This design was run with modified .lib files in place of the original ASAP7 PDK's. Gate delays, capacitances and power were changed (see the excerpt below), so these are not the results of the original ASAP7. The PDK's .lef, .gds and wire RC files are unchanged.

--- src/rtl/dpram_pkg.sv ---
// Shared types and defaults for the dual-port RAM initiator controller.
package dpram_pkg;

  localparam int unsigned DEF_DATA_W = 8;
  localparam int unsigned DEF_ADDR_W = 8;
  localparam int unsigned DEF_DEPTH  = 16;
  localparam int unsigned DEF_CNT_W  = 8;

  // Per-port request/response sequencing.
  typedef enum logic [1:0] {
    IDLE    = 2'd0,
    RD_WAIT = 2'd1,
    RSP     = 2'd2
  } port_state_e;

  // True when the address names a real RAM word; callers zero-extend to 32 bits.
  function automatic logic in_range(input logic [31:0] addr, input int unsigned depth);
    return addr < depth;
  endfunction

endpackage

--- src/rtl/ram_port_agent.sv ---
// One RAM port's initiator: request handshake, RAM drive, one-deep read
// response register and the IDLE/RD_WAIT/RSP sequencing for that port.
module ram_port_agent
  import dpram_pkg::*;
#(
  parameter int unsigned DATA_W = DEF_DATA_W,
  parameter int unsigned ADDR_W = DEF_ADDR_W,
  parameter int unsigned DEPTH  = DEF_DEPTH
) (
  input  logic              clk,
  input  logic              rst,
  // request channel
  input  logic              req_valid,
  output logic              req_ready,
  input  logic              req_we,
  input  logic [ADDR_W-1:0] req_addr,
  input  logic [DATA_W-1:0] req_wdata,
  // arbitration: block withholds ready; ready_raw is ready before blocking
  input  logic              block,
  output logic              ready_raw,
  // response channel
  output logic              rsp_valid,
  input  logic              rsp_ready,
  output logic [DATA_W-1:0] rsp_data,
  output logic              rsp_err,
  // RAM port
  output logic [ADDR_W-1:0] ram_addr,
  output logic [DATA_W-1:0] ram_din,
  output logic              ram_wen,
  input  logic [DATA_W-1:0] ram_dout
);

  port_state_e       state_q, state_d;
  logic              err_pend_q, err_pend_d;
  logic [DATA_W-1:0] rsp_data_q, rsp_data_d;
  logic              rsp_err_q, rsp_err_d;

  logic accept;
  logic rd_accept;
  logic addr_ok;

  // Handshake and RAM drive are purely combinational from the request.
  always_comb begin
    // NOTE: every signal assigned in always_comb gets a value on every path
    // (defaults first); a missed branch would otherwise infer a latch.
    ready_raw = 1'b0;
    if (!rst) begin
      ready_raw = (state_q == IDLE) || ((state_q == RSP) && rsp_ready);
    end
    req_ready = ready_raw && !block;
    accept    = req_valid && req_ready;
    rd_accept = accept && !req_we;
    addr_ok   = in_range(32'(req_addr), DEPTH);
    ram_addr  = accept ? req_addr  : '0;
    ram_din   = accept ? req_wdata : '0;
    ram_wen   = accept && req_we && addr_ok;
  end

  // Next-state and response-register logic. An out-of-range read takes the
  // same one-cycle wait slot as a real read, with err_pend acting as the
  // delay bit, so its error response lands with identical latency.
  always_comb begin
    state_d    = state_q;
    err_pend_d = err_pend_q;
    rsp_data_d = rsp_data_q;
    rsp_err_d  = rsp_err_q;
    unique case (state_q)
      IDLE: begin
        if (rd_accept) begin
          state_d    = RD_WAIT;
          err_pend_d = !addr_ok;
        end
      end
      RD_WAIT: begin
        // RAM loaded dout at the accept edge; capture it now.
        state_d    = RSP;
        rsp_data_d = err_pend_q ? '0 : ram_dout;
        rsp_err_d  = err_pend_q;
        err_pend_d = 1'b0;
      end
      RSP: begin
        // Response data/err hold until the consumer takes them.
        if (rsp_ready) begin
          if (rd_accept) begin
            state_d    = RD_WAIT;
            err_pend_d = !addr_ok;
          end else begin
            state_d = IDLE;
          end
        end
      end
      default: state_d = IDLE;
    endcase
  end

  // State and response registers with synchronous reset; in-flight reads vanish.
  always_ff @(posedge clk) begin
    // NOTE: sequential state uses non-blocking assignments so every flop
    // samples the pre-edge values regardless of statement order.
    if (rst) begin
      state_q    <= IDLE;
      err_pend_q <= 1'b0;
      rsp_data_q <= '0;
      rsp_err_q  <= 1'b0;
    end else begin
      state_q    <= state_d;
      err_pend_q <= err_pend_d;
      rsp_data_q <= rsp_data_d;
      rsp_err_q  <= rsp_err_d;
    end
  end

  assign rsp_valid = (state_q == RSP);
  assign rsp_data  = rsp_data_q;
  assign rsp_err   = rsp_err_q;

endmodule

--- src/rtl/dual_port_ram_ctrl.sv ---
// Initiator-side controller for the 8-bit dual-port RAM: two request channels
// mapped onto RAM ports 1 (A) and 2 (B), with same-address write arbitration
// (A wins) and a saturating collision counter.
module dual_port_ram_ctrl
  import dpram_pkg::*;
#(
  parameter int unsigned DATA_W = DEF_DATA_W,
  parameter int unsigned ADDR_W = DEF_ADDR_W,
  parameter int unsigned DEPTH  = DEF_DEPTH,
  parameter int unsigned CNT_W  = DEF_CNT_W
) (
  input  logic              clk,
  input  logic              rst,
  // port A
  input  logic              a_req_valid,
  output logic              a_req_ready,
  input  logic              a_req_we,
  input  logic [ADDR_W-1:0] a_req_addr,
  input  logic [DATA_W-1:0] a_req_wdata,
  output logic              a_rsp_valid,
  input  logic              a_rsp_ready,
  output logic [DATA_W-1:0] a_rsp_data,
  output logic              a_rsp_err,
  // port B
  input  logic              b_req_valid,
  output logic              b_req_ready,
  input  logic              b_req_we,
  input  logic [ADDR_W-1:0] b_req_addr,
  input  logic [DATA_W-1:0] b_req_wdata,
  output logic              b_rsp_valid,
  input  logic              b_rsp_ready,
  output logic [DATA_W-1:0] b_rsp_data,
  output logic              b_rsp_err,
  // RAM
  output logic [ADDR_W-1:0] ram_addr1,
  output logic [ADDR_W-1:0] ram_addr2,
  output logic [DATA_W-1:0] ram_din1,
  output logic [DATA_W-1:0] ram_din2,
  output logic              ram_wen1,
  output logic              ram_wen2,
  input  logic [DATA_W-1:0] ram_dout1,
  input  logic [DATA_W-1:0] ram_dout2,
  // status
  output logic [CNT_W-1:0]  collision_cnt
);

  logic             a_ready_raw;
  logic             b_ready_raw;
  logic             collision;
  logic [CNT_W-1:0] cnt_q, cnt_d;

  // Write-write collision: both ports would accept a write to the same
  // in-range address this cycle. Compare uses the full address width.
  always_comb begin
    collision = a_req_valid && a_req_we && a_ready_raw &&
                b_req_valid && b_req_we && b_ready_raw &&
                (a_req_addr == b_req_addr) &&
                in_range(32'(a_req_addr), DEPTH);
  end

  // Collision counter next value, saturating at all-ones.
  always_comb begin
    cnt_d = cnt_q;
    if (collision && (cnt_q != '1)) begin
      cnt_d = cnt_q + CNT_W'(1);
    end
  end

  // Collision counter register.
  always_ff @(posedge clk) begin
    if (rst) begin
      cnt_q <= '0;
    end else begin
      cnt_q <= cnt_d;
    end
  end

  assign collision_cnt = cnt_q;

  ram_port_agent #(
    .DATA_W (DATA_W),
    .ADDR_W (ADDR_W),
    .DEPTH  (DEPTH)
  ) u_port_a (
    .clk       (clk),
    .rst       (rst),
    .req_valid (a_req_valid),
    .req_ready (a_req_ready),
    .req_we    (a_req_we),
    .req_addr  (a_req_addr),
    .req_wdata (a_req_wdata),
    .block     (1'b0),
    .ready_raw (a_ready_raw),
    .rsp_valid (a_rsp_valid),
    .rsp_ready (a_rsp_ready),
    .rsp_data  (a_rsp_data),
    .rsp_err   (a_rsp_err),
    .ram_addr  (ram_addr1),
    .ram_din   (ram_din1),
    .ram_wen   (ram_wen1),
    .ram_dout  (ram_dout1)
  );

  // B loses collisions: its ready drops for that cycle and it retries.
  ram_port_agent #(
    .DATA_W (DATA_W),
    .ADDR_W (ADDR_W),
    .DEPTH  (DEPTH)
  ) u_port_b (
    .clk       (clk),
    .rst       (rst),
    .req_valid (b_req_valid),
    .req_ready (b_req_ready),
    .req_we    (b_req_we),
    .req_addr  (b_req_addr),
    .req_wdata (b_req_wdata),
    .block     (collision),
    .ready_raw (b_ready_raw),
    .rsp_valid (b_rsp_valid),
    .rsp_ready (b_rsp_ready),
    .rsp_data  (b_rsp_data),
    .rsp_err   (b_rsp_err),
    .ram_addr  (ram_addr2),
    .ram_din   (ram_din2),
    .ram_wen   (ram_wen2),
    .ram_dout  (ram_dout2)
  );

endmodule
--- config.mk ---
export PLATFORM = asap7
export DESIGN_NAME = dual_port_ram_ctrl
export DESIGN_NICKNAME = d
export VERILOG_FILES = /design/src/rtl/dpram_pkg.sv /design/src/rtl/ram_port_agent.sv /design/src/rtl/dual_port_ram_ctrl.sv
export SDC_FILE = /design/constraint.sdc
export NUM_CORES = 1
export LEC_CHECK = 0
export BUFFER_PORTS_ARGS = -buffer_cell BUFx2_ASAP7_75t_R
export CORE_UTILIZATION = 42
export CORNER = WC
export CTS_CLUSTER_DIAMETER = 5
export DETAILED_ROUTE_END_ITERATION = 7
export MAX_ROUTING_LAYER = M5
export PLACE_DENSITY = 0.77
export SLEW_MARGIN = 15
export SYNTH_ARGS = -nofsm -noshare
export SYNTH_HDL_FRONTEND = slang
export SYNTH_SLANG_ARGS = --single-unit
export TNS_END_PERCENT = 30
export WC_NLDM_LIB_FILES = /design/modified/asap7sc7p5t_AO_RVT_SS_nldm_211120.lib /design/modified/asap7sc7p5t_INVBUF_RVT_SS_nldm_220122.lib /design/modified/asap7sc7p5t_OA_RVT_SS_nldm_211120.lib /design/modified/asap7sc7p5t_SIMPLE_RVT_SS_nldm_211120.lib /design/modified/asap7sc7p5t_SEQ_RVT_SS_nldm_220123.lib
--- constraint.sdc ---
# times in ps, capacitances in fF
create_clock -name clk -period 790 [get_ports clk]
set_clock_uncertainty 20 [all_clocks]
set_input_delay 39.5 -clock clk [delete_from_list [all_inputs] [get_ports clk]]
set_output_delay 39.5 -clock clk [all_outputs]
set_load 5 [all_outputs]
--- asap7_excerpts/config.mk ---
# From asap7/config.mk (excerpt)
# The design's config.mk overrides what is set with ?=.
export DONT_USE_CELLS          = *x1p*_ASAP7* *xp*_ASAP7*
export DONT_USE_CELLS          += SDF* ICG*
export IO_PLACER_H             ?= M4
export IO_PLACER_V             ?= M5
export PLACE_DENSITY ?= 0.60
export MIN_ROUTING_LAYER       ?= M2
export MIN_CLK_ROUTING_LAYER   ?= M4
export MAX_ROUTING_LAYER       ?= M7
--- asap7_excerpts/tech.lef ---
# From asap7/lef/asap7_tech_1x_201209.lef (excerpt)
LAYER M1
  TYPE ROUTING ;
  DIRECTION VERTICAL ;
  PITCH 0.036 ;
  WIDTH 0.018 ;
END M1
LAYER M2
  TYPE ROUTING ;
  DIRECTION HORIZONTAL ;
  WIDTH 0.018 ;
  PITCH 0.045 0.036 ;
END M2
LAYER M3
  TYPE ROUTING ;
  DIRECTION VERTICAL ;
  PITCH 0.036 ;
  WIDTH 0.018 ;
END M3
LAYER M4
  TYPE ROUTING ;
  DIRECTION HORIZONTAL ;
  PITCH 0.048 ;
  WIDTH 0.024 ;
END M4
LAYER M5
  TYPE ROUTING ;
  DIRECTION VERTICAL ;
  PITCH 0.048 ;
  WIDTH 0.024 ;
END M5
LAYER M6
  TYPE ROUTING ;
  DIRECTION HORIZONTAL ;
  PITCH 0.064 ;
  WIDTH 0.032 ;
END M6
LAYER M7
  TYPE ROUTING ;
  DIRECTION VERTICAL ;
  PITCH 0.064 ;
  WIDTH 0.032 ;
  TYPE ROUTING ;
  DIRECTION VERTICAL ;
END M7
# From asap7/lef/asap7sc7p5t_28_R_1x_220121a.lef (excerpt)
SITE asap7sc7p5t
  CLASS CORE ;
  SIZE 0.054 BY 0.270 ;
END asap7sc7p5t
--- asap7_excerpts/setRC.tcl ---
# From asap7/setRC.tcl (excerpt)
# kohm/um and fF/um, for estimates until the routed wires are extracted.
set_layer_rc -layer M2 -resistance 4.62311E-02 -capacitance 1.84542E-01
set_layer_rc -layer M3 -resistance 3.63251E-02 -capacitance 1.53955E-01
set_layer_rc -layer M4 -resistance 2.03083E-02 -capacitance 1.89434E-01
set_layer_rc -layer M5 -resistance 1.93005E-02 -capacitance 1.71593E-01
set_layer_rc -layer M6 -resistance 1.18619E-02 -capacitance 1.76146E-01
set_layer_rc -layer M7 -resistance 1.25311E-02 -capacitance 1.47030E-01
set_wire_rc -signal -resistance 3.23151E-02 -capacitance 1.73323E-01
set_wire_rc -clock -resistance 5.13971E-02 -capacitance 1.44549E-01
--- asap7_excerpts/modified/cells.lib ---
/* Modified .lib (not the original ASAP7 values) */
/* Excerpt of the modified library that the flow read. It holds, for a selection of cell families,
   the type with the most instances after synthesis of run 1. It also covers part of the worst setup
   path after synthesis of run 1. Some of that path's arcs have their delay table, with only the
   index points near the path's slews and loads. The other tables are samples, cut to their first
   index points. Units and nominal conditions, the same in each file, are given once. Everything
   else is left out. */
/* /design/modified/asap7sc7p5t_AO_RVT_SS_nldm_211120.lib (modified) */
library (asap7sc7p5t_AO_RVT_SS_nldm_211120) {
  delay_model : table_lookup;
  capacitive_load_unit (1,ff);
  leakage_power_unit : "1pW";
  time_unit : "1ps";
  voltage_unit : "1V";
  input_threshold_pct_fall : 50;
  input_threshold_pct_rise : 50;
  nom_voltage : 0.63;
  output_threshold_pct_fall : 50;
  output_threshold_pct_rise : 50;
  slew_lower_threshold_pct_fall : 10;
  slew_lower_threshold_pct_rise : 10;
  slew_upper_threshold_pct_fall : 90;
  slew_upper_threshold_pct_rise : 90;
  lu_table_template (delay_template_7x7_x1) {
    variable_1 : input_net_transition;
    variable_2 : total_output_net_capacitance;
  }
  cell (AO32x1_ASAP7_75t_R) {
    area : 0.11664;
    leakage_power () {
      value : 3509.83;
    }
    pin (Y) {
      direction : output;
      function : "(A1 * A2 * A3) + (B1 * B2)";
      timing () {
        related_pin : "A1";
        timing_sense : positive_unate;
        timing_type : combinational;
        cell_rise (delay_template_7x7_x1) {
          index_1 ("5, 10, 20");
          index_2 ("0.72, 1.44");
          values ( \
            "60.6334, 71.6534", \
            "63.1841, 74.2325", \
            "68.9192, 79.9451" \
          );
        }
      }
    }
    pin (A1) {
      direction : input;
      capacitance : 0.373582;
    }
    pin (A2) {
      direction : input;
      capacitance : 0.306283;
    }
    pin (A3) {
      direction : input;
      capacitance : 0.344923;
    }
    pin (B1) {
      direction : input;
      capacitance : 0.332314;
    }
    pin (B2) {
      direction : input;
      capacitance : 0.298475;
    }
  }
}
/* /design/modified/asap7sc7p5t_INVBUF_RVT_SS_nldm_220122.lib (modified) */
library (asap7sc7p5t_INVBUF_RVT_SS_nldm_211120) {
  lu_table_template (delay_template_7x7_x1) {
    variable_1 : input_net_transition;
    variable_2 : total_output_net_capacitance;
  }
  power_lut_template (power_template_7x7_x1) {
    variable_1 : input_transition_time;
    variable_2 : total_output_net_capacitance;
  }
  cell (BUFx2_ASAP7_75t_R) {
    area : 0.0729;
    leakage_power () {
      value : 4997.64;
    }
    pin (Y) {
      direction : output;
      function : "A";
      internal_power () {
        related_pin : "A";
        rise_power (power_template_7x7_x1) {
          index_1 ("5, 10");
          index_2 ("1.44, 2.88, 5.76");
          values ( \
            "0.130087, 0.136012, 0.140649", \
            "0.128289, 0.134016, 0.138702" \
          );
        }
      }
    }
    pin (A) {
      direction : input;
      capacitance : 0.4052;
    }
  }
  cell (BUFx6f_ASAP7_75t_R) {
    area : 0.1458;
    pin (Y) {
      direction : output;
      function : "A";
      timing () {
        related_pin : "A";
        timing_sense : positive_unate;
        timing_type : combinational;
        cell_fall (delay_template_7x7_x1) {
          index_1 ("20, 40");
          index_2 ("2.88, 5.76, 11.52");
          values ( \
            "50.9905, 56.9807, 66.9734", \
            "63.1692, 69.2003, 79.1406" \
          );
        }
      }
    }
    pin (A) {
      direction : input;
      capacitance : 0.895392;
    }
  }
  cell (INVx1_ASAP7_75t_R) {
    area : 0.04374;
    leakage_power () {
      value : 1407.24;
    }
    pin (Y) {
      direction : output;
      function : "!A";
      timing () {
        related_pin : "A";
        timing_sense : negative_unate;
        timing_type : combinational;
        cell_fall (delay_template_7x7_x1) {
          index_1 ("40, 80, 160, 320");
          index_2 ("1.44, 2.88, 5.76");
          values ( \
            "42.3603, 57.4636, 82.5705", \
            "58.0588, 79.25, 110.419", \
            "78.9656, 108.166, 152.41", \
            "107.1, 148.128, 209.936" \
          );
        }
      }
    }
    pin (A) {
      direction : input;
      capacitance : 0.555615;
    }
  }
}
/* /design/modified/asap7sc7p5t_OA_RVT_SS_nldm_211120.lib (modified) */
library (asap7sc7p5t_OA_RVT_SS_nldm_211120) {
  lu_table_template (delay_template_7x7_x1) {
    variable_1 : input_net_transition;
    variable_2 : total_output_net_capacitance;
  }
  cell (OA211x2_ASAP7_75t_R) {
    area : 0.11664;
    leakage_power () {
      value : 5970.96;
    }
    pin (Y) {
      direction : output;
      function : "(A1 * B * C) + (A2 * B * C)";
      timing () {
        related_pin : "A1";
        timing_sense : positive_unate;
        timing_type : combinational;
        cell_fall (delay_template_7x7_x1) {
          index_1 ("80, 160");
          index_2 ("1.44, 2.88, 5.76");
          values ( \
            "78.4993, 85.8309, 97.438", \
            "94.8708, 102.67, 114.877" \
          );
        }
      }
    }
    pin (A1) {
      direction : input;
      capacitance : 0.402741;
    }
    pin (A2) {
      direction : input;
      capacitance : 0.428449;
    }
    pin (B) {
      direction : input;
      capacitance : 0.324798;
    }
    pin (C) {
      direction : input;
      capacitance : 0.333889;
    }
  }
}
/* /design/modified/asap7sc7p5t_SIMPLE_RVT_SS_nldm_211120.lib (modified) */
library (asap7sc7p5t_SIMPLE_RVT_SS_nldm_211120) {
  lu_table_template (delay_template_7x7_x1) {
    variable_1 : input_net_transition;
    variable_2 : total_output_net_capacitance;
  }
  power_lut_template (power_template_7x7_x1) {
    variable_1 : input_transition_time;
    variable_2 : total_output_net_capacitance;
  }
  cell (AND2x2_ASAP7_75t_R) {
    area : 0.08748;
    leakage_power () {
      value : 6030.09;
    }
    pin (Y) {
      direction : output;
      function : "(A * B)";
      timing () {
        related_pin : "B";
        timing_sense : positive_unate;
        timing_type : combinational;
        cell_fall (delay_template_7x7_x1) {
          index_1 ("10, 20, 40");
          index_2 ("2.88, 5.76");
          values ( \
            "65.1444, 80.0298", \
            "71.8256, 86.745", \
            "85.1308, 99.881" \
          );
        }
      }
      internal_power () {
        related_pin : "B";
        rise_power (power_template_7x7_x1) {
          index_1 ("5, 10, 20");
          index_2 ("1.44, 2.88, 5.76");
          values ( \
            "0.211049, 0.220245, 0.228412", \
            "0.208468, 0.217054, 0.225445", \
            "0.20307, 0.211023, 0.218945" \
          );
        }
      }
    }
    pin (A) {
      direction : input;
      capacitance : 0.434071;
    }
    pin (B) {
      direction : input;
      capacitance : 0.475676;
    }
  }
  cell (NAND2x1_ASAP7_75t_R) {
    area : 0.08748;
    leakage_power () {
      value : 1346.27;
    }
    pin (Y) {
      direction : output;
      function : "(!A) + (!B)";
      timing () {
        related_pin : "A";
        timing_sense : negative_unate;
        timing_type : combinational;
        cell_rise (delay_template_7x7_x1) {
          index_1 ("5, 10");
          index_2 ("0.72, 1.44, 2.88");
          values ( \
            "27.928, 36.7835, 54.1216", \
            "30.9956, 39.9273, 57.3372" \
          );
        }
      }
    }
    pin (A) {
      direction : input;
      capacitance : 0.878654;
    }
    pin (B) {
      direction : input;
      capacitance : 0.878222;
    }
  }
  cell (NOR3x1_ASAP7_75t_R) {
    area : 0.16038;
    leakage_power () {
      value : 2206.44;
    }
    pin (Y) {
      direction : output;
      function : "(!A * !B * !C)";
      timing () {
        related_pin : "A";
        timing_sense : negative_unate;
        timing_type : combinational;
        cell_rise (delay_template_7x7_x1) {
          index_1 ("5, 10");
          index_2 ("0.72, 1.44");
          values ( \
            "17.9262, 24.138", \
            "19.301, 25.5801" \
          );
        }
      }
    }
    pin (A) {
      direction : input;
      capacitance : 0.878022;
    }
    pin (B) {
      direction : input;
      capacitance : 0.851112;
    }
    pin (C) {
      direction : input;
      capacitance : 0.819077;
    }
  }
  cell (OR5x1_ASAP7_75t_R) {
    area : 0.11664;
    leakage_power () {
      value : 1964.16;
    }
    pin (Y) {
      direction : output;
      function : "(A) + (B) + (C) + (D) + (E)";
      timing () {
        related_pin : "B";
        timing_sense : positive_unate;
        timing_type : combinational;
        cell_fall (delay_template_7x7_x1) {
          index_1 ("40, 80, 160, 320");
          index_2 ("1.44, 2.88, 5.76");
          values ( \
            "142.914, 163.674, 197.298", \
            "157.721, 178.595, 212.14", \
            "179.167, 200.826, 235.504", \
            "213.675, 236.086, 271.588" \
          );
        }
      }
    }
    pin (A) {
      direction : input;
      capacitance : 0.444413;
    }
    pin (B) {
      direction : input;
      capacitance : 0.39996;
    }
    pin (C) {
      direction : input;
      capacitance : 0.398538;
    }
    pin (D) {
      direction : input;
      capacitance : 0.399716;
    }
    pin (E) {
      direction : input;
      capacitance : 0.433936;
    }
  }
  cell (XNOR2x2_ASAP7_75t_R) {
    area : 0.16038;
    leakage_power () {
      value : 5772.73;
    }
    pin (Y) {
      direction : output;
      function : "(A * B) + (!A * !B)";
      timing () {
        related_pin : "A";
        timing_sense : positive_unate;
        timing_type : combinational;
        when : "B";
        cell_rise (delay_template_7x7_x1) {
          index_1 ("5, 10, 20");
          index_2 ("1.44, 2.88");
          values ( \
            "43.505, 51.5338", \
            "45.3105, 53.3421", \
            "48.8689, 56.8859" \
          );
        }
      }
    }
    pin (A) {
      direction : input;
      capacitance : 0.730775;
    }
    pin (B) {
      direction : input;
      capacitance : 0.695621;
    }
  }
}
/* /design/modified/asap7sc7p5t_SEQ_RVT_SS_nldm_220123.lib (modified) */
library (asap7sc7p5t_SEQ_RVT_SS_nldm_220123) {
  lu_table_template (delay_template_7x7) {
    variable_1 : input_net_transition;
    variable_2 : total_output_net_capacitance;
  }
  power_lut_template (passive_power_template_7x1) {
    variable_1 : input_transition_time;
  }
  cell (DFFHQNx1_ASAP7_75t_R) {
    area : 0.2916;
    leakage_power () {
      value : 6611.3;
    }
    pin (QN) {
      direction : output;
      function : "IQN";
      timing () {
        related_pin : "CLK";
        timing_sense : non_unate;
        timing_type : rising_edge;
        cell_rise (delay_template_7x7) {
          index_1 ("5, 10, 20");
          index_2 ("1.44, 2.88");
          values ( \
            "143.885, 167.408", \
            "147.273, 170.806", \
            "154.182, 177.707" \
          );
        }
      }
    }
    pin (CLK) {
      direction : input;
      capacitance : 0.473436;
      internal_power () {
        when : "(!D * !QN)";
        fall_power (passive_power_template_7x1) {
          index_1 ("5, 10");
          values ( \
            "0.442276, 0.440215" \
          );
        }
      }
    }
    pin (D) {
      direction : input;
      capacitance : 0.55621;
    }
    ff (IQN,IQNN) {
      clocked_on : "CLK";
      next_state : "!D";
    }
  }
}
The following results are with the modified .lib, not the original.
# The excerpt's cells in the synthesized netlist of run 1

Instances and area:

| cell                          | number | total area (µm²) |
|---|---|---|
| INVx1                         | 40     | 1.750 |
| DFFHQNx1                      | 32     | 9.331 |
| BUFx2                         | 26     | 1.895 |
| AND2x2                        | 23     | 2.012 |
| AO32x1                        | 16     | 1.866 |
| OR5x1                         | 8      | 0.933 |
| NOR3x1                        | 7      | 1.123 |
| NAND2x1                       | 7      | 0.612 |
| OA211x2                       | 6      | 0.700 |
| BUFx6f                        | 5      | 0.729 |
| XNOR2x2                       | 4      | 0.642 |
| types not in the excerpt (14) | 67     | 6.474 |
| all cells                     | 241    | 28.066 |

# Slew, load and delay along the worst setup path after synthesis of run 1

OpenSTA, ideal clock, no wires.

Path type: reg2out
Launch clock arrival: 0.0 ps

Arc by arc:

| cell     | arc       | transitions  | slew at the input (ps) | load (fF) | arc delay (ps) | arrival at the output (ps) |
|---|---|---|---|---|---|---|
| DFFHQNx1 | CLK to QN | rise to rise | 0.0                    | 2.24      | 153.6          | 153.6 |
| INVx1    | A to Y    | rise to fall | 94.1                   | 1.78      | 67.1           | 220.6 |
| OR4x1    | A to Y    | fall to fall | 71.8                   | 2.90      | 152.5          | 373.1 |
| OR5x1    | B to Y    | fall to fall | 84.1                   | 3.40      | 185.8          | 558.9 |
| OA211x2  | A1 to Y   | fall to fall | 101.2                  | 0.89      | 80.0           | 638.9 |
| BUFx6f   | A to Y    | fall to fall | 25.8                   | 3.75      | 56.4           | 695.3 |
| BUFx6f   | A to Y    | fall to fall | 24.6                   | 4.76      | 57.7           | 753.0 |
| AND2x2   | B to Y    | fall to fall | 27.5                   | 5.00      | 87.7           | 840.7 |

Data arrival time: 840.7 ps
Data required time: 730.5 ps
Path slack: -110.2 ps

The following results are with the modified .lib, not the original.
==> flow_metrics.env, run 1 <==
export IMPL_p_sw_frac=0.2760
export IMPL_die_w_um=10.17
export IMPL_syn_nets=297
export IMPL_p_int_w=0.00007043
export IMPL_cts_buffer_depth=2
export IMPL_grt_pass1_wl_um=1203
export IMPL_antenna_left=0
export IMPL_final_cell_mix="138 x BUFx2, 43 x BUFx6f, 37 x INVx1, 32 x DFFHQNx1, 17 x AND3x1"
export IMPL_crit_family="simple AND/OR/NAND/NOR gates"
export IMPL_status="finished with violations"
export IMPL_ios=120
export IMPL_routed_wl_m4_um=57
export IMPL_pwr_share_clk=0.305
export IMPL_gr_usage_all_layers=0.1190
export IMPL_end_kind="output port"
export IMPL_critical_path_class="reg2out"
export IMPL_ys_warn_count=1
export IMPL_h_tree_depth=2
export IMPL_final_nets=456
export IMPL_clkSinkCount=32
export IMPL_cp_depth=6
export IMPL_final_max_slew_viol_count=0
export IMPL_cp_start_kind="flop"
export IMPL_r2r_slack_ps=-76
export IMPL_cp_cell_sequence="INVx2 -> OR4x1 -> OR5x1 -> OA211x2 -> AND2x4 -> BUFx6f"
export IMPL_synth_area_top_cells="DFFHQNx1 33%, AND2x2 7.2%, BUFx2 6.8%"
export IMPL_hold_path_class="in2reg"
export IMPL_grt_pass1_vias=2774
export IMPL_rr_endpoint="collision_cnt[2]"
export IMPL_clock_root_buffer="BUFx2"
export IMPL_dr_pass1_iters=4
export IMPL_wl_per_cell_um=1.739
export IMPL_finalCritPeriodShare=1.264
export IMPL_seqPwrFrac=0.391
export IMPL_crit_start="u_port_a.state_q[0]"
export IMPL_port_buffers=119
export IMPL_routed_wl_m3_um=404
export IMPL_ys_ff_latch=32
export IMPL_dr_total_vias=2787
export IMPL_drt_m2_wl_um=244
export IMPL_numCtsBuffers=5
export IMPL_grt_max_degree=25
export IMPL_gp_congestion=0.5810
export IMPL_irDropWorstVdd_v=0.0007267
export IMPL_finalSetupViolCount=27
export IMPL_hpwlAfterDp_um=579.3
export IMPL_fmax_mhz=1001
export IMPL_p_per_area_nw_per_um2=2192
export IMPL_final_cell_area_um2=45.52
export IMPL_yosys_area_top_type="DFFHQNx1"
export IMPL_placed_cell_area_um2=38.61
export IMPL_coreArea_um2=63.42
export IMPL_syn_area_um2=28.07
export IMPL_tightestPinTransition_ps=154.7
export IMPL_rows=29
export IMPL_min_delay_start="ram_dout1[6]"
export IMPL_final_common_cell="BUFx2"
export IMPL_ys_seq_area_frac=0.3325
export IMPL_avgSynthCellArea_um2=0.1165
export IMPL_clk_pin_slew_ps=98
export IMPL_slowest_stage="DFFHQNx1"
export IMPL_maxCapViolCount=0
export IMPL_clk_latency_ps=142
export IMPL_fp_dieH_um=10.17
export IMPL_violations="setup timing"
export IMPL_cp_num_buf_inv=2
export IMPL_period_needed_ps=999.0
export IMPL_total_leakage_power_nw=1801
export IMPL_hold_viol_final=0
export IMPL_timing_rr_start="u_port_a.state_q[0]"
export IMPL_area_growth_pct=62.18
export IMPL_p_sw_w=0.00002754
export IMPL_crit_required_ps=731
export IMPL_synth_cell_type_count=25
export IMPL_detail_route_iter0_violations=62
export IMPL_slew_headroom=0.5165
export IMPL_drive_gt1_frac=0.5985
export IMPL_syn_inst=241
export IMPL_combPwrFrac=0.304
export IMPL_worstPathArrival_ps=939
export IMPL_holdWs_ps=7.292
export IMPL_start_util=0.4425
export IMPL_whs_path_depth=4
export IMPL_wl_um=798
export IMPL_overflow=0
export IMPL_dieArea_um2=103.5
export IMPL_setup_ws_ps=-209.0
export IMPL_reg2reg_depth=6
export IMPL_cp_slowest_stage_delay_ps=202
export IMPL_post_route_drc_count=0
export IMPL_vias_per_cell=6.072
export IMPL_synth_top_area_frac=0.3325
export IMPL_cts_tree="built"
export IMPL_n_antenna_cell=0
export IMPL_rsz0062_at_grt="true"
export IMPL_worstSetupEndpoint="ram_addr2[3]"
export IMPL_path_max_fanout=8
## logic make-up after synthesis
logic type	synth area share
AOI/OAI and AO/OA	0.1408
buffers and inverters	0.1579
and+or+nand+nor	0.3288
xor gates and xnor gates	0.04000
DFF	0.3325
## metrics by stage
step | power [W] | setup slack [ps] | utilization | TNS (ps) | instances
finish | 0.00009977 | -209.0 | 0.7177 | -4169 | 459
global route | 0.0001021 | -240.4 | 0.7177 | -5119 | 459
CTS | 0.00009779 | -215.1 | 0.6897 | -4333 | 453
detailed placement | 0.00006479 | -54.35 | 0.6087 | -1015 | 402
global placement | 0.00006461 | -38.32 | 0.6087 | -658.2 | 402
floorplan | 0.00005705 | -90.69 | - | -1488 | 241
## flip-flops by register name, indices dropped and copies added (netlist names)
name and count:
collision_cnt 8, u_port_a.rsp_data 8, u_port_b.rsp_data 8, u_port_a.state_q 2, u_port_b.state_q 2, u_port_a.err_pend_q 1, u_port_a.rsp_err 1, u_port_b.err_pend_q 1
u_port_b.rsp_err 1
## power by group through the flow
stage / clock [W] / combinational (W) / sequential [W]
finish: 0.0000304 / 0.0000303 / 0.0000390
global route: 0.0000316 / 0.0000314 / 0.0000391
CTS: 0.0000305 / 0.0000283 / 0.0000390
detailed placement: 0 / 0.0000244 / 0.0000403
global placement: 0 / 0.0000243 / 0.0000403
floorplan: 0 / 0.0000167 / 0.0000404
## cell usage after synthesis
master,number
BUFx2,26
NOR3x1,7
AND3x1,17
XNOR2x2,4
OA211x2,6
AND2x2,23
AO21x1,5
OR2x2,8
AO221x1,1
AOI21x1,1
DFFHQNx1,32
NOR2x1,7
OA21x2,1
AND5x1,1
BUFx6f,5
AND4x1,2
INVx2,1
AO32x1,16
NAND2x1,7
OAI21x1,5
OR4x1,8
OR3x1,7
INVx1,40
OR5x1,8
XOR2x2,3
## worst min-delay path by stage
| stage | slack, ps | to |
|---|---|---|
| after global routing | 2 | u_port_a.rsp_data[2] |
| after floorplan | 7 | u_port_a.state_q[0] |
| after global placement | 62 | u_port_a.state_q[0] |
| final | 7 | u_port_a.rsp_data[6] |
| after detailed placement | 64 | u_port_a.state_q[0] |
| after CTS | 2 | u_port_b.rsp_data[6] |
## worst register-to-register path, stage delays in order (launching register included)
cell	delay [ps]
DFFHQNx1	202
INVx2	45
OR4x1	130
OR5x1	164
BUFx6f	100
OR5x1	151
OAI21x1	24
## layer usage
metal / share of wire / vias to the layer above / track usage
M1: - / 1124 / -
M2: 0.31 / 1381 / 0.1633
M3: 0.51 / 178 / 0.1904
M4: 0.071 / 104 / 0.03707
M5: 0.12 / 0 / 0.05668
M6: 0 / 0 / -
M7: 0 / - / -
## final cells by class
cell class,count,area (um2)
fill,322,17.90
tap,58,1.691
sequential,32,9.331
timing repair buffer,182,16.49
clock inverter,2,0.1750
multi-input combinational,138,15.18
inverter,41,1.852
clock buffer,6,0.8019
## repair_timing
item                                    CTS  global route
cloned                                    1             0
endpoints found under the setup margin   26            27
hold buffers                             42             5
endpoints found under the hold margin    28             5
pin swaps                                15            29
setup buffers                             0             1
gates resized for setup                  42            35
(Power assumes the default switching activity.)
==> inputs of run 2 (changes only) <==
- BUFFER_PORTS_ARGS: -buffer_cell BUFx2_ASAP7_75t_R -> -buffer_cell BUFx4_ASAP7_75t_R
- CTS_BUF_LIST: default -> BUFx16f_ASAP7_75t_R
- SLEW_MARGIN: 15 -> 20
The following results are with the modified .lib, not the original.
==> run 2 against run 1 <==
Effect of this change:
- the run still ends with setup timing unresolved
- largest cell class is now multi-input gates
- clock power grew 87%
- clock-buffer cell count is the same
- sequential cell count is the same
- critical path type unchanged
- largest power group is now the clock network
- power grew 26%
- sequential share of layout area shrank 0.065 points
==> flow_metrics.env, run 2 (same netlist as run 1, synthesis figures left out) <==
export IMPL_status="finished with violations"
export IMPL_violations="setup timing"
export IMPL_cts_buffer_depth=2
export IMPL_multi_input_area_um2=15.35
export IMPL_setup_ws_ps=-130.1
export IMPL_crit_start="u_port_a.state_q[1]"
export IMPL_hold_path_class="in2reg"
export IMPL_clk_latency_ps=100
export IMPL_overflow=0
export IMPL_slew_headroom=0.5319
export IMPL_fillers=338
export IMPL_port_buffers=119
export IMPL_dieArea_um2=103.5
export IMPL_final_cell_mix="101 x BUFx4, 37 x INVx1, 34 x BUFx6f, 32 x DFFHQNx1, 17 x AND3x1"
export IMPL_n_antenna_cell=0
export IMPL_final_nets=410
export IMPL_wl_per_cell_um=1.746
export IMPL_final_common_cell="BUFx4"
export IMPL_dr_total_vias=2580
export IMPL_clk_pin_slew_ps=26
export IMPL_detail_route_iter0_violations=62
export IMPL_p_sw_frac=0.2324
export IMPL_finalCritPeriodShare=1.165
export IMPL_tns_ps=-2546
export IMPL_drive_gt1_frac=0.5465
export IMPL_irDropWorstVdd_v=0.001125
export IMPL_r2r_slack_ps=-53
export IMPL_holdWs_ps=1.933
export IMPL_coreArea_um2=63.42
export IMPL_fmax_mhz=1087
export IMPL_p_per_area_nw_per_um2=2753
export IMPL_h_tree_depth=2
export IMPL_timing_rr_start="u_port_a.state_q[1]"
export IMPL_pwr_share_clk=0.451
export IMPL_stdcell_count=413
export IMPL_p_sw_w=0.00002922
export IMPL_hold_viol_final=0
export IMPL_tightestPinTransition_ps=149.8
export IMPL_whs_path_depth=3
export IMPL_final_max_slew_viol_count=0
export IMPL_post_route_drc_count=0
export IMPL_antenna_left=0
export IMPL_end_kind="output port"
export IMPL_start_util=0.4425
export IMPL_numCtsBuffers=5
export IMPL_maxCapViolCount=0
export IMPL_combPwrFrac=0.238
export IMPL_path_max_fanout=8
export IMPL_fp_dieH_um=10.17
export IMPL_ios=120
export IMPL_final_cell_area_um2=45.66
export IMPL_crit_required_ps=731
export IMPL_dp_cells=402
export IMPL_period_needed_ps=920.1
export IMPL_seqPwrFrac=0.310
export IMPL_rsz0062_at_grt="true"
export IMPL_grt_pass1_wl_um=1139
export IMPL_rr_endpoint="collision_cnt[6]"
export IMPL_wl_um=721
export IMPL_area_growth_pct=62.70
export IMPL_dr_pass1_iters=3
export IMPL_gr_usage_all_layers=0.1136
export IMPL_grt_pass1_vias=2566
export IMPL_placed_cell_area_um2=42.08
export IMPL_critical_path_class="reg2out"
export IMPL_cp_start_kind="flop"
export IMPL_finalSetupViolCount=25
export IMPL_reg2reg_depth=6
export IMPL_hpwlAfterDp_um=587.9
export IMPL_regArea_um2=9.331
export IMPL_total_power_w=0.0001257
export IMPL_vias_per_cell=6.247
export IMPL_p_int_w=0.00009451
export IMPL_worstSetupEndpoint="ram_din2[2]"
export IMPL_clkSinkCount=32
export IMPL_rows=29
export IMPL_cts_tree="built"
export IMPL_clock_root_buffer="BUFx16f"
export IMPL_gp_congestion=0.5921
export IMPL_grt_max_degree=25
export IMPL_total_leakage_power_nw=1986
export IMPL_worstPathArrival_ps=861
export IMPL_die_w_um=10.17
-- run 2: cell types whose count changed in the layout (fill, tap and decap cells not counted) --
cell     change
BUFx3        -6
BUFx6f       -9
AND2x2       -3
AND2x4       +3
BUFx4      +101
BUFx2      -137
BUFx16f      +6
BUFx24       -1
-- run 2: repair_timing --
| item | CTS | global route |
|---|---|---|
| resized for setup | 40 | 3 |
| endpoints found under the setup margin | 25 | 25 |
| setup buffers | 1 | 0 |
| endpoints found under the hold margin | 1 | 0 |
| hold buffers | 1 | 0 |
| cloned | 1 | 0 |
| pin swaps | 22 | 20 |
-- run 2: worst min path at each step --
stage	start	endpoint
4_1_cts	a_req_we	u_port_a.state_q[0]
5_1_grt	ram_dout1[7]	u_port_a.rsp_data[7]
3_3_place_gp	a_req_we	u_port_a.state_q[0]
6_report	a_req_we	u_port_a.state_q[0]
2_1_floorplan	a_req_we	u_port_a.state_q[0]
3_5_place_dp	a_req_we	u_port_a.state_q[0]
-- run 2: per-stage QoR --
stage                     utilization  setup WS, ps
after floorplan                     -        -90.69
after global placement         0.6634        -49.99
after detailed placement       0.6634        -63.03
after CTS                      0.7191        -144.5
after global routing           0.7200        -151.9
final                          0.7200        -130.1
-- run 2: area by class of cell --
class                           instances  area share
Sequential cell                        32      0.2043
Timing Repair Buffer                  136      0.3359
Clock inverter                          2    0.003831
Multi-Input combinational cell        138      0.3362
Clock buffer                            6     0.04215
Inverter                               41     0.04055
Tap cell                               58     0.03704
-- run 2: power groups by stage --
stage	sequential [W]	combinational [W]	clock [W]
2_1_floorplan	0.0000404	0.0000167	0
3_3_place_gp	0.0000403	0.0000282	0
3_5_place_dp	0.0000403	0.0000283	0
4_1_cts	0.0000390	0.0000301	0.0000570
5_1_grt	0.0000391	0.0000309	0.0000582
6_report	0.0000390	0.0000300	0.0000567
-- run 2: layer usage --
| metal | global-route usage | wire length, um | up-vias |
|---|---|---|---|
| M7 | - | 0 | - |
| M6 | - | 0 | 0 |
| M5 | 0.06297 | 93 | 0 |
| M4 | 0.03828 | 56 | 102 |
| M3 | 0.1759 | 349 | 178 |
| M2 | 0.1523 | 220 | 1268 |
| M1 | - | - | 1032 |
-- run 2: critical path: stages (launching register included) --
cell and delay [ps]:
DFFHQNx1 161, NOR2x1 49, OR4x1 131, OR5x1 163
OA211x2 109, AND2x4 86, BUFx6f 59
==> inputs of run 3 (changes only) <==
- REMOVE_ABC_BUFFERS: default -> 1
The following results are with the modified .lib, not the original.
==> run 3 against run 2 <==
Effect of this change:
- the run still ends with setup timing unresolved
- critical path depth did not move
- sequential power barely moved
- clock power hardly changed
- sequential cell count did not move
- hold slack got worse by 0.83 ps
- worst setup slack worse by 14 ps
- die area is the same
- clock-buffer cell count unchanged
- combinational power is essentially flat
- first-iteration DRC count is 29% lower
- fmax shrank 1.5%
- global-route usage up 0.22 points
- largest power group unchanged
- highest routed layer unchanged
==> flow_metrics.env, run 3 (same netlist as run 1, synthesis figures left out) <==
export IMPL_combPwrFrac=0.240
export IMPL_grt_pass1_vias=2578
export IMPL_cp_cell_sequence="INVx2 -> OR4x1 -> OR5x1 -> OA211x2 -> AND2x4 -> BUFx6f"
export IMPL_rows=29
export IMPL_p_per_area_nw_per_um2=2737
export IMPL_vias_per_cell=6.173
export IMPL_pwr_share_clk=0.450
export IMPL_p_sw_w=0.00002921
export IMPL_detail_route_iter0_violations=44
export IMPL_min_delay_start="a_req_we"
export IMPL_antenna_left=0
export IMPL_coreArea_um2=63.42
export IMPL_overflow=0
export IMPL_wl_per_cell_um=1.834
export IMPL_p_int_w=0.00009456
export IMPL_hold_path_class="in2reg"
export IMPL_clkSinkCount=32
export IMPL_fin_util=0.7246
export IMPL_violations="setup timing"
export IMPL_total_leakage_power_nw=2005
export IMPL_holdWs_ps=1.104
export IMPL_grt_max_degree=23
export IMPL_p_sw_frac=0.2322
export IMPL_n_antenna_cell=0
export IMPL_numCtsBuffers=5
export IMPL_finalSetupViolCount=25
export IMPL_drive_gt1_frac=0.5490
export IMPL_hold_viol_final=0
export IMPL_clk_pin_slew_ps=26
export IMPL_worstPathArrival_ps=874
export IMPL_final_max_slew_viol_count=0
export IMPL_fp_dieH_um=10.17
export IMPL_irDropWorstVdd_v=0.001040
export IMPL_fmax_mhz=1071
export IMPL_cp_slowest_stage_delay_ps=170
export IMPL_setup_ws_ps=-143.9
export IMPL_path_max_fanout=8
export IMPL_period_needed_ps=933.9
export IMPL_clk_latency_ps=100
export IMPL_critical_path_class="reg2out"
export IMPL_cts_buffer_depth=2
export IMPL_rsz0062_at_grt="true"
export IMPL_dieArea_um2=103.5
export IMPL_area_growth_pct=63.74
export IMPL_port_buffers=119
export IMPL_cts_tree="built"
export IMPL_final_cell_mix="101 x BUFx4, 37 x INVx1, 36 x BUFx6f, 32 x DFFHQNx1, 17 x AND3x1"
export IMPL_final_common_cell="BUFx4"
export IMPL_hpwlAfterDp_um=589
export IMPL_end_kind="output port"
export IMPL_dr_total_vias=2562
export IMPL_timing_rr_start="u_port_a.state_q[0]"
export IMPL_crit_start="u_port_a.state_q[0]"
export IMPL_final_nets=412
export IMPL_gr_usage_all_layers=0.1158
export IMPL_post_route_drc_count=0
export IMPL_cp_start_kind="flop"
export IMPL_clock_root_buffer="BUFx16f"
export IMPL_die_w_um=10.17
export IMPL_dr_pass1_iters=3
export IMPL_grt_pass1_wl_um=1157
export IMPL_tightestPinTransition_ps=194.8
export IMPL_finalCritPeriodShare=1.182
export IMPL_h_tree_depth=2
export IMPL_status="finished with violations"
export IMPL_seqPwrFrac=0.310
export IMPL_start_util=0.4425
export IMPL_slowest_stage="OR5x1"
export IMPL_slew_headroom=0.3914
export IMPL_ios=120
export IMPL_crit_required_ps=731
export IMPL_gp_congestion=0.6407
export IMPL_wl_um=761
export IMPL_maxCapViolCount=0
[run 3: metal layers]
layer  global-route usage  vias to the layer above  wire length [um]
M7                      -                        -                 0
M4                0.07212                       39               129
M1                      -                     1036                 -
M6                      -                        0                 0
M2                 0.1850                     1305               288
M3                 0.1573                      182               318
M5                0.02519                        0                25
[run 3: layout make-up]
class	instances	area, um2
Clock buffer	6	1.925
Clock inverter	2	0.1750
Fill cell	309	17.47
Timing Repair Buffer	138	15.63
Sequential cell	32	9.331
Inverter	41	1.852
Multi-Input combinational cell	138	15.35
Tap cell	58	1.691
[run 3: power by group through the flow]
| stage | clock, W | combinational [W] | sequential (W) |
|---|---|---|---|
| after global routing | 0.0000582 | 0.0000311 | 0.0000391 |
| after detailed placement | 0 | 0.0000275 | 0.0000403 |
| after global placement | 0 | 0.0000274 | 0.0000403 |
| final | 0.0000566 | 0.0000302 | 0.0000390 |
| after floorplan | 0 | 0.0000138 | 0.0000404 |
| after CTS | 0.0000571 | 0.0000290 | 0.0000390 |
[run 3: worst paths after layout]
kind                                            end  slack, ps  cells after the start
worst max-delay path                   ram_addr2[6]       -144                      6
worst min-delay path            u_port_a.state_q[0]          1                      3
worst max register to register     collision_cnt[4]        -52                      6
worst min register to register     collision_cnt[7]        154                      1
[run 3: repair_timing]
item | 4_1_cts | 5_1_grt
setup endpoints to repair | 25 | 25
resized for setup | 32 | 22
cloned | 1 | 0
pin swaps | 19 | 21
hold buffers | 1 | 0
setup buffers | 0 | 1
endpoints found under the hold margin | 1 | 0
[run 3: critical path: cells and delay by family, from the launching register on]
family | cells | cell delay (ps)
simple gates | 3 | 384
buf+inv | 2 | 103
flops | 1 | 168
compound gates | 1 | 118
[run 3: metrics by stage]
stage,worst slack (ps),power (W),cells,area (um2),TNS (ps)
floorplan,-134.4,0.00005418,210,25.44,-3158
global placement,-37.53,0.00006768,404,41.77,-812.2
detailed placement,-45.40,0.00006782,404,41.77,-983.7
CTS,-134.8,0.0001251,414,45.02,-2559
global route,-166.1,0.0001284,415,45.96,-3246
finish,-143.9,0.0001258,415,45.96,-2670
